[src/rtl/reg_op_pkg.sv]
// Shared definitions for the register-operation sequencer: the register's
// mux-select encoding and the sequencer FSM state type.
package reg_op_pkg;

  localparam logic [1:0] OP_HOLD = 2'b00;
  localparam logic [1:0] OP_COMP = 2'b01;
  localparam logic [1:0] OP_SHR  = 2'b10;
  localparam logic [1:0] OP_SHL  = 2'b11;

  typedef enum logic {
    IDLE = 1'b0,
    RUN  = 1'b1
  } state_e;

endpackage

[src/rtl/reg_op_slot.sv]
// One command holding register (valid, op, count, data) with load and clear.
// Clear wins over load; only the valid bit is reset.
module reg_op_slot
  import reg_op_pkg::*;
#(
  parameter int CNT_W  = 4,
  parameter int DATA_W = 8
) (
  input  logic              clk,
  input  logic              reset,
  input  logic              load,
  input  logic              clr,
  input  logic [1:0]        op_in,
  input  logic [CNT_W-1:0]  count_in,
  input  logic [DATA_W-1:0] data_in,
  output logic              valid,
  output logic [1:0]        op,
  output logic [CNT_W-1:0]  count,
  output logic [DATA_W-1:0] data
);

  logic              valid_q, valid_d;
  logic [1:0]        op_q, op_d;
  logic [CNT_W-1:0]  count_q, count_d;
  logic [DATA_W-1:0] data_q, data_d;

  always_comb begin
    valid_d = valid_q;
    op_d    = op_q;
    count_d = count_q;
    data_d  = data_q;
    if (clr) begin
      valid_d = 1'b0;
    end else if (load) begin
      valid_d = 1'b1;
      op_d    = op_in;
      count_d = count_in;
      data_d  = data_in;
    end
  end

  always_ff @(posedge clk) begin
    if (reset) begin
      valid_q <= 1'b0;
    end else begin
      valid_q <= valid_d;
    end
    op_q    <= op_d;
    count_q <= count_d;
    data_q  <= data_d;
  end

  assign valid = valid_q;
  assign op    = op_q;
  assign count = count_q;
  assign data  = data_q;

endmodule

[src/rtl/reg_op_sequencer.sv]
// Command stage for the 4-bit hold/complement/shift register: replays each
// accepted command on s/shift_in_R/shift_in_L for its programmed cycle count.
module reg_op_sequencer
  import reg_op_pkg::*;
#(
  parameter int CNT_W  = 4,
  parameter int DATA_W = 8
) (
  input  logic              clk,
  input  logic              reset,
  input  logic              flush,
  input  logic              cmd_valid,
  output logic              cmd_ready,
  input  logic [1:0]        cmd_op,
  input  logic [CNT_W-1:0]  cmd_count,
  input  logic [DATA_W-1:0] cmd_data,
  output logic [1:0]        s,
  output logic              shift_in_R,
  output logic              shift_in_L,
  output logic              busy,
  output logic              done
);

  function automatic logic shift_bit(input logic [DATA_W-1:0] data,
                                     input logic [CNT_W-1:0]  k);
    logic [DATA_W-1:0] sh;
    sh = data >> k;
    return sh[0];
  endfunction

  logic              act_valid, pend_valid;
  logic [1:0]        act_op, pend_op;
  logic [CNT_W-1:0]  act_count, pend_count;
  logic [DATA_W-1:0] act_data, pend_data;

  logic              act_load, act_clr, pend_load, pend_clr;
  logic [1:0]        src_op;
  logic [CNT_W-1:0]  src_count;
  logic [DATA_W-1:0] src_data;

  logic              accept, last, free;
  logic              nxt_valid;
  logic [1:0]        nxt_op;
  logic [CNT_W-1:0]  nxt_count;
  logic [DATA_W-1:0] nxt_data;

  state_e            state_q, state_d;
  logic [CNT_W-1:0]  k_q, k_d;
  logic [1:0]        s_q, s_d;
  logic              shift_q, shift_d;
  logic              done_q, done_d;

  reg_op_slot #(.CNT_W(CNT_W), .DATA_W(DATA_W)) u_act (
    .clk      (clk),
    .reset    (reset),
    .load     (act_load),
    .clr      (act_clr),
    .op_in    (src_op),
    .count_in (src_count),
    .data_in  (src_data),
    .valid    (act_valid),
    .op       (act_op),
    .count    (act_count),
    .data     (act_data)
  );

  reg_op_slot #(.CNT_W(CNT_W), .DATA_W(DATA_W)) u_pend (
    .clk      (clk),
    .reset    (reset),
    .load     (pend_load),
    .clr      (pend_clr),
    .op_in    (cmd_op),
    .count_in (cmd_count),
    .data_in  (cmd_data),
    .valid    (pend_valid),
    .op       (pend_op),
    .count    (pend_count),
    .data     (pend_data)
  );

  always_comb begin
    cmd_ready = !pend_valid && !flush;
    accept    = cmd_valid && cmd_ready;
    last      = (state_q == RUN) &&
                ((act_count == '0) || (k_q == act_count - CNT_W'(1)));
    free      = (state_q == IDLE) || last;

    act_load  = 1'b0;
    act_clr   = 1'b0;
    pend_load = 1'b0;
    pend_clr  = 1'b0;
    src_op    = pend_op;
    src_count = pend_count;
    src_data  = pend_data;
    k_d       = k_q + CNT_W'(1);

    if (flush) begin
      act_clr  = 1'b1;
      pend_clr = 1'b1;
      k_d      = '0;
    end else if (free) begin
      // Engine free next cycle: the pending slot has priority over a new offer.
      k_d = '0;
      if (pend_valid) begin
        act_load = 1'b1;
        pend_clr = 1'b1;
      end else if (accept) begin
        act_load  = 1'b1;
        src_op    = cmd_op;
        src_count = cmd_count;
        src_data  = cmd_data;
      end else begin
        act_clr = 1'b1;
      end
    end else begin
      pend_load = accept;
    end

    nxt_valid = act_load || (act_valid && !act_clr);
    nxt_op    = act_load ? src_op    : act_op;
    nxt_count = act_load ? src_count : act_count;
    nxt_data  = act_load ? src_data  : act_data;
    state_d   = nxt_valid ? RUN : IDLE;

    // Outputs are registered, so they are derived from next-cycle slot and k.
    s_d     = OP_HOLD;
    shift_d = 1'b0;
    done_d  = 1'b0;
    if (nxt_valid) begin
      if (nxt_count == '0) begin
        done_d = 1'b1;
      end else begin
        s_d     = nxt_op;
        shift_d = shift_bit(nxt_data, k_d);
        done_d  = (k_d == nxt_count - CNT_W'(1));
      end
    end
  end

  always_ff @(posedge clk) begin
    if (reset) begin
      state_q <= IDLE;
      k_q     <= '0;
      s_q     <= OP_HOLD;
      shift_q <= 1'b0;
      done_q  <= 1'b0;
    end else begin
      state_q <= state_d;
      k_q     <= k_d;
      s_q     <= s_d;
      shift_q <= shift_d;
      done_q  <= done_d;
    end
  end

  assign s          = s_q;
  assign shift_in_R = shift_q;
  assign shift_in_L = shift_q;
  assign done       = done_q;
  assign busy       = act_valid || pend_valid;

endmodule

[config.mk]
export PLATFORM = ihp-sg13g2
export DESIGN_NAME = reg_op_sequencer
export DESIGN_NICKNAME = d
export VERILOG_FILES = /design/src/rtl/reg_op_pkg.sv /design/src/rtl/reg_op_slot.sv /design/src/rtl/reg_op_sequencer.sv
export SDC_FILE = /design/constraint.sdc
export NUM_CORES = 1
export LEC_CHECK = 0
export ABC_AREA = 1
export BUFFER_PORTS_ARGS = -buffer_cell sg13g2_buf_2
export CAP_MARGIN = 20
export CELL_PAD_IN_SITES_DETAIL_PLACEMENT = 2
export CELL_PAD_IN_SITES_GLOBAL_PLACEMENT = 2
export CORE_UTILIZATION = 41
export DETAILED_ROUTE_END_ITERATION = 12
export PLACE_DENSITY_LB_ADDON = 0.05
export SLEW_MARGIN = 0
export SYNTH_ARGS = -nofsm -noshare
export SYNTH_HDL_FRONTEND = slang
export SYNTH_HIERARCHICAL = 1
export SYNTH_SLANG_ARGS = --single-unit
[constraint.sdc]
create_clock -name clk -period 2.5 [get_ports clk]
set_clock_uncertainty 0.05 [all_clocks]
set_input_delay 0.25 -clock clk [delete_from_list [all_inputs] [get_ports clk]]
set_output_delay 0.25 -clock clk [all_outputs]
set_load 0.03 [all_outputs]
==> metrics.yaml, run 1 <==
wirelength_um: 8630
drt-wirelength-per-cell_um: 23.1
first_pass_iters: 4
design.portCount: 25
power_density_nw_per_um2: 341
dp_hpwl_um: 7100
syn_avg_cell_area_um2: 14.4
antenna_found_initial: 0
die_x_um: 138
yosysWarnings: 5
multi_input_area_um2: 2080
htreeDepth: 3
start_kind: "flip-flop"
via_per_inst: 5.35
cts_tree: "done"
wl_metal2_um: 4710
grt_use_total: 0.0668
fanout_violations: 0
fill_cells: 711
ys_ff_latch: 39
cts.repair.resized: 0
setup_viol: 0
gp_congestion: 0.464
drt_iter0_markers: 104
slowest_delay_ns: 0.24
core_area_um2: 10000
drive_above_1_share: 0.233
wl_metal4_um: 47
setup-tns-final_ns: 0
dp_cells: 363
die_h_um: 138
required_ns: 2.54
nNetsFinal: 392
slew_viol_final: 0
placementRows: 26
final_common_cell: "nand2_1"
rr_worst_depth: 17
syn_area_um2: 4310
finalInstanceArea_um2: 4900
arrival_ns: 2.08
ant_nets: 0
area_growth_pct: 13.5
vias: 1997
dpl_cell_area_um2: 4760
grt_max_degree: 9
whs_ns: 0.153
grt_pass1_wl_um: 14200
drv_cap: 0
yosysUniqueCellTypes: 27
crit_chain: "nor2_2 > nand3_1 > nand2_1 > nand2_2 > nand2_2 > nand2_2 > nand2_2 > nand2_2 > buf_1 > buf_1 > mux2_1 > nand2_1 > nand3_1 > o21ai_1 > nand2_1 > nand2_1 > nor3_1"
postLayoutCoreUtil: 0.487
grt-ovfl-total: 0
cts-buffers-inserted: 9
regToRegSetupSlack_ns: 0.46
clk_latency_ns: 0.23
leakage_nw: 327
instances_no_fill: 373
clock_sinks: 39
p_total_mw: 1.67
fin_ws_ns: 0.461
crit_slowest_cell: "dfrbpq_1"
fin_crit_ns: 2.04
cts_post_setup_buffers_inserted: 0
die-area_um2: 18900
fmax_ghz: 0.490
start_util: 0.429
fin_crit_sh: 0.816
outcome: "finished clean"
rsz0062_at_grt: "no"
cp_max_fo: 7
diodes: 0
port_buffers: 24
hold_violations: 0
first_global_vias: 2297
vdd.ir_drop.worst_mv: 3.40
crit_path_end_kind: "flip-flop"
criticalPathCategory: "reg2reg"
hold_path_depth: 3
seq_area_um2: 1910
cts_hold_buf: 0
tapCellCount: 0
cp_common_cell: "nand2_2"
hp-class: "in2reg"
place_ws_ns: 0.440
syn_inst: 299
worstMarginPinSlew_ns: 0.343
cts_buffer_depth: 2
cts_root_buf: "buf_4"
slew_headroom: 0.863
path_clk_slew_ns: 0.04
metal3_length_um: 3870
yosysSeqAreaShare: 0.443
route.detailed.drc: 0
final_cell_mix: "nand2_1 (62), nand2_2 (49), nand3_1 (45)"
ys.flop_type: "dfrbpq_1"
## Yosys cell counts, types with 3 or more instances
| cell type | number | area share |
|---|---|---|
| tiehi | 3 | 0.0050 |
| nor2b_1 | 5 | 0.011 |
| nand2b_1 | 3 | 0.0063 |
| nand2_1 | 62 | 0.10 |
| buf_4 | 4 | 0.013 |
| and2_1 | 3 | 0.0063 |
| nand3_1 | 45 | 0.095 |
| o21ai_1 | 6 | 0.013 |
| nor2_1 | 17 | 0.029 |
| a21oi_1 | 7 | 0.015 |
| mux2_1 | 9 | 0.038 |
| inv_1 | 23 | 0.029 |
| nor3_1 | 7 | 0.015 |
| nand2_2 | 49 | 0.12 |
| xnor2_1 | 3 | 0.010 |
| dfrbpq_1 | 39 | 0.44 |
## report_power, final
group / switching, mW / total (mW) / internal [mW]
combinational: 0.188 / 0.329 / 0.141
sequential: 0.0543 / 1.06 / 1.01
clock: 0.144 / 0.277 / 0.133
## cell type report
| type | instances | share of cell area |
|---|---|---|
| clock buffer | 9 | 0.0267 |
| clock inverter | 1 | 0.00111 |
| inverter | 27 | 0.0367 |
| multi-input combinational | 222 | 0.425 |
| sequential | 39 | 0.390 |
| tie | 39 | 0.0578 |
| timing repair buffer | 36 | 0.0623 |
## path summary, 6_finish.rpt
check | startpoint | to
worst max register to register | u_act/count[1] | shift_in_L
worst max-delay path | u_act/count[1] | shift_in_L
worst min-delay path | cmd_count[3] | u_pend/count[3]
worst min register to register | u_act/data[5] | u_act/data[5]
## flip-flops by register name (all words and copies together) (netlist names)
register	cells
k_q	4
u_pend/count	4
u_act/valid	1
u_pend/op	2
u_pend/data	8
u_pend/valid	1
u_act/data	8
shift_in_L	1
state_q	1
u_act/op	2
u_act/count	4
done	1
s	2
## critical path, delay by kind of cell, from the launching register on
| family | cells | cell delay, ns |
|---|---|---|
| and+or+nand+nor | 13 | 0.99 |
| buffers and inverters | 2 | 0.36 |
| DFF | 1 | 0.24 |
| muxes | 1 | 0.20 |
| AOI/OAI and AO/OA | 1 | 0.06 |
## per-layer routing
layer	up-vias	track usage
Metal1	1095	-
Metal2	884	0.172
Metal3	16	0.104
Metal4	2	0
Metal5	-	0
## logic make-up after synthesis
logic type	share of synthesized area
other cells	0.00505
xor+xnor	0.0168
flops	0.443
simple gates	0.394
compound gates	0.0332
mux	0.0378
buf+inv	0.0698
Power figures use the tool's default switching activity.
==> inputs of run 2 (changes only) <==
- ABC_AREA: 1 -> 0
- CORE_UTILIZATION: 41 -> 37
- clock period: 2.5 -> 1.75 ns (I/O delays scaled with it)
==> run 2 against run 1 <==
  * Sequential share of layout area down 2.3 points
  * Clock power up 44%
  * Sequential power up 52%
  * Via count down 5.7%
  * Hold slack worse by 0.11 ns
  * Synthesized area down 0.29%
  * Die area up 7.8%
  * Final area up 6.6%
  * First-iteration DRC count down 19%
  * Combinational power up 120%
  * Register-to-register slack worse by 0.39 ns
  * Final cell count down 10%
  * Critical path type unchanged
  * Critical endpoint is now done
==> metrics.yaml, run 2 <==
outcome: "finished clean"
grt-ovfl-total: 0
cp_max_fo: 7
rr_worst_depth: 10
hp-class: "in2reg"
path_clk_slew_ns: 0.04
grt_max_degree: 9
drt_iter0_markers: 84
cts_root_buf: "buf_4"
r2r-end: "done"
globalRoutemetal2Util: 0.165
leakage_nw: 403
final_cell_mix: "mux2_1 (40), tiehi (39), dfrbpq_1 (35)"
die_h_um: 143
use_metal3: 0.0926
worstReg2RegStart: "u_act/count[0]"
synth_top_cells_by_count: "mux2_1 (40), dfrbpq_1 (39), nor2_1 (22)"
grt_use_total: 0.0623
start_kind: "flip-flop"
hold_violations: 0
diodes: 0
ant_nets: 0
design.portCount: 25
htreeDepth: 3
synth_most_common_cell: "mux2_1"
yosysTopAreaCellShare: 0.444
vias: 1883
first_pass_iters: 4
core_area_um2: 11400
fin_crit_ns: 1.68
wirelength_um: 8620
cts-buffers-inserted: 9
grt_use_metal4: 0
cts_buffer_depth: 2
slew_headroom: 0.930
hold_path_depth: 2
worstMarginPinSlew_ns: 0.175
die_x_um: 143
setup_viol: 0
slew_viol_final: 0
placementRows: 28
yosysUniqueCellTypes: 38
finalInstanceArea_um2: 5220
final_common_cell: "mux2_1"
crit_start: "u_act/count[0]"
fanout_violations: 0
criticalPathCategory: "reg2reg"
arrival_ns: 1.73
place_ws_ns: -0.0203
antenna_found_initial: 0
gp_congestion: 0.471
die-area_um2: 20400
fmax_ghz: 0.597
grt.busiest_layer: "Metal2"
route.detailed.drc: 0
first_global_vias: 2101
tapCellCount: 0
drive_above_1_share: 0.237
whs_endpoint: "k_q[2]"
nNetsFinal: 353
regToRegSetupSlack_ns: 0.07
dp_hpwl_um: 6810
fin_crit_sh: 0.958
syn_inst: 232
fin_ws_ns: 0.0739
crit_path_end_kind: "flip-flop"
synth_largest_area_cell: "dfrbpq_1"
area_growth_pct: 21.3
synth_area_leaders: "dfrbpq_1 (44%), mux2_1 (17%), mux2_2 (4.6%)"
yosysWarnings: 5
vdd.ir_drop.worst_mv: 4.06
port_buffers: 24
yosysSeqAreaShare: 0.444
dpl_cell_area_um2: 4940
drv_cap: 0
whs_ns: 0.0440
clk_latency_ns: 0.23
cts_tree: "done"
clock_sinks: 39
drt-wirelength-per-cell_um: 25.8
ys_ff_latch: 39
required_ns: 1.80
syn_area_um2: 4300
setup-tns-final_ns: 0
power_density_nw_per_um2: 526
p_total_mw: 2.75
syn_avg_cell_area_um2: 18.5
start_util: 0.378
hold_start: "reset"
via_per_inst: 5.64
ys.flop_type: "dfrbpq_1"
grt_pass1_wl_um: 13700
==> run 2: cell families after synthesis <==
logic type,after synthesis,share of synthesized area
AND/OR/NAND/NOR,87,0.191
multiplexers,50,0.215
flip-flops,39,0.444
AO/OA/AOI/OAI,28,0.0683
buffers and inverters,18,0.0531
XOR/XNOR,7,0.0236
other,3,0.00506
==> run 2: final cells by class <==
cell class / instances / area, um^2
tie: 39 / 283
inverter: 7 / 50.8
clock inverter: 1 / 5.44
clock buffer: 9 / 131
timing repair buffer: 67 / 659
sequential: 39 / 1920
fill: 750 / 6160
multi-input combinational: 172 / 2170
==> run 2: report_power, final <==
part | internal [mW] | switching [mW]
logic | 0.400 | 0.334
clock network | 0.190 | 0.209
registers | 1.51 | 0.0991
total | 2.10 | 0.642
==> run 2: worst max path at each step <==
stage | to | slack, ns | cells past startpoint
after floorplan | u_act/count[3] | 0.07 | 12
after detailed placement | u_pend/data[7] | -0.02 | 10
after global routing | done | -0.05 | 12
after CTS | done | 0.007 | 9
after global placement | u_pend/data[7] | 0.01 | 10
final | done | 0.07 | 10
==> run 2: metal layers <==
layer	routed length (um)	vias up	part of all wire
Metal1	-	1007	-
Metal2	4970	866	0.58
Metal3	3570	10	0.41
Metal4	82	0	0.0095
Metal5	0	-	0
==> run 2: critical path, cell delays in order (launching register included) <==
cell and delay (ns):
dfrbpq_2 0.21, or2_1 0.15, or4_1 0.22, nand4_1 0.07
a21o_1 0.14, buf_4 0.12, a21oi_1 0.07, a221oi_1 0.17
and4_1 0.21, nor3_2 0.05, nor4_2 0.08
==> run 2: timing repair <==
item / in CTS / in global routing
pin swaps: 0 / 12
resized for setup: 2 / 11
setup buffers: 2 / 7
hold buffers: 0 / 0
gates cloned: 0 / 0
endpoints found under the setup margin: 12 / 30
==> run 2: stage by stage <==
| stage | cells | util |
|---|---|---|
| 5_1_grt | 334 | 0.458 |
| 4_1_cts | 327 | 0.448 |
| 6_report | 334 | 0.458 |
| 3_5_place_dp | 315 | 0.434 |
| 2_1_floorplan | 268 | - |
| 3_3_place_gp | 315 | 0.434 |
==> inputs of run 3 (changes only) <==
- PLACE_DENSITY: not set -> 0.84
- PLACE_DENSITY_LB_ADDON: 0.05 -> not set
- REMOVE_ABC_BUFFERS: not set -> 1
==> run 3 against run 2 <==
  * Final area up 0.14%
  * Hold slack improved by 0.0010 ns
  * Sequential power is essentially flat
  * Register-to-register slack worse by 0.05 ns
  * Worst setup slack got worse by 0.045 ns
  * Clock power grew 1%
  * Die area stayed put
  * Sequential cell count unchanged
  * Total power rose by 1.7%
  * First-iteration DRC count shrank 21%
  * Core utilization grew 0.064 points
  * Critical endpoint unchanged
  * Routed wire length increased by 4.5%
==> metrics.yaml, run 3 (synthesized netlist as in run 2, its figures left out) <==
outcome: "finished clean"
die_h_um: 143
hold_violations: 0
final_common_cell: "mux2_1"
setup_viol: 0
p_total_mw: 2.79
wl_metal2_um: 5210
fanout_violations: 0
placementRows: 28
dp_hpwl_um: 6560
start_util: 0.378
grt-ovfl-total: 0
diodes: 0
gp_congestion: 0.455
fmax_ghz: 0.581
hp-class: "in2reg"
nNetsFinal: 360
final_cell_mix: "mux2_1 (40), tiehi (39), buf_1 (38)"
grt_max_degree: 9
die_x_um: 143
drt-wirelength-per-cell_um: 26.4
route.detailed.drc: 0
dp_cells: 310
rsz0062_at_grt: "yes"
clock_sinks: 39
instances_no_fill: 341
criticalPathCategory: "reg2reg"
drv_cap: 0
ant_nets: 0
slew_viol_final: 0
drive_above_1_share: 0.252
wirelength_um: 9010
cts_hold_buf: 0
start_kind: "flip-flop"
cts_tree: "done"
arrival_ns: 1.77
grt_pass1_wl_um: 13200
fin_crit_sh: 0.984
area_growth_pct: 21.4
slew_headroom: 0.922
first_global_vias: 2080
setup-tns-final_ns: 0
drt_iter0_markers: 66
port_buffers: 24
design.portCount: 25
worstMarginPinSlew_ns: 0.197
core_area_um2: 11400
crit_path_end_kind: "flip-flop"
wl_metal4_um: 190
grt_use_total: 0.0596
htreeDepth: 3
required_ns: 1.80
leakage_nw: 406
die-area_um2: 20400
antenna_found_initial: 0
clk_latency_ns: 0.24
cts_root_buf: "buf_4"
cts-buffers-inserted: 9
tapCellCount: 0
power_density_nw_per_um2: 535
vdd.ir_drop.worst_mv: 5.84
path_clk_slew_ns: 0.05
fill_cells: 733
fin_crit_ns: 1.72
metal3_length_um: 3600
cp_max_fo: 5
first_pass_iters: 4
vias: 1904
via_per_inst: 5.58
cts_buffer_depth: 2
postLayoutCoreUtil: 0.459
==> run 3: cell count changes in the layout (fill, tap and decap cells not counted), sizes merged <==
cell  previous run  this run
buf             76        83
==> run 3: area by class of cell <==
class	count	area [um^2]	share of cell area
Clock inverter	1	5.44	0.00104
Multi-Input combinational cell	172	2180	0.418
Tie cell	39	283	0.0542
Inverter	7	50.8	0.00973
Clock buffer	9	131	0.0250
Timing Repair Buffer	74	648	0.124
Sequential cell	39	1930	0.369
==> run 3: what timing repair did <==
| item | 4_1_cts | 5_1_grt |
|---|---|---|
| setup endpoints to repair | 29 | 31 |
| hold endpoints to repair | 0 | 0 |
| resized for setup | 5 | 15 |
| pin swaps | 5 | 17 |
| setup buffers | 6 | 15 |
==> run 3: metal layers <==
layer / GRT usage / vias to the layer above / part of all wire
Metal5: 0 / - / 0
Metal4: 0.00205 / 0 / 0.021
Metal3: 0.0912 / 27 / 0.40
Metal2: 0.152 / 856 / 0.58
Metal1: - / 1021 / -
==> run 3: worst paths after layout <==
kind                       start  endpoint  slack, ns  cells after the start
hold / removal             reset    k_q[2]       0.05                      2
hold reg to reg      u_act/op[1]      s[1]       0.27                      2
setup / recovery  u_act/count[0]      done       0.03                     10
setup reg to reg  u_act/count[0]      done       0.03                     10
==> run 3: per-stage QoR <==
stage          instance area, um^2  hold WS (ns)  worst slack [ns]
6_report                      5220        0.0450            0.0285
5_1_grt                       5220        0.0273           -0.0894
4_1_cts                       5060        0.0386           0.00482
3_5_place_dp                  4870         0.247           -0.0843
3_3_place_gp                  4870         0.243           0.00358
2_1_floorplan                 4390         0.181            -0.155
==> run 3: power breakdown <==
| part | switching (mW) | internal [mW] | total [mW] |
|---|---|---|---|
| combinational | 0.354 | 0.411 | 0.766 |
| sequential | 0.106 | 1.52 | 1.62 |
| clock | 0.213 | 0.190 | 0.403 |
| total | 0.673 | 2.12 | 2.79 |
==> run 3: worst max-delay path: stages, from the launching register on <==
cell	delay, ns
dfrbpq_2	0.21
or2_1	0.13
or4_1	0.12
nand4_1	0.15
buf_2	0.14
and2_1	0.10
or4_1	0.28
xnor2_1	0.13
nand3_1	0.05
nand3_1	0.13
nor4_2	0.10
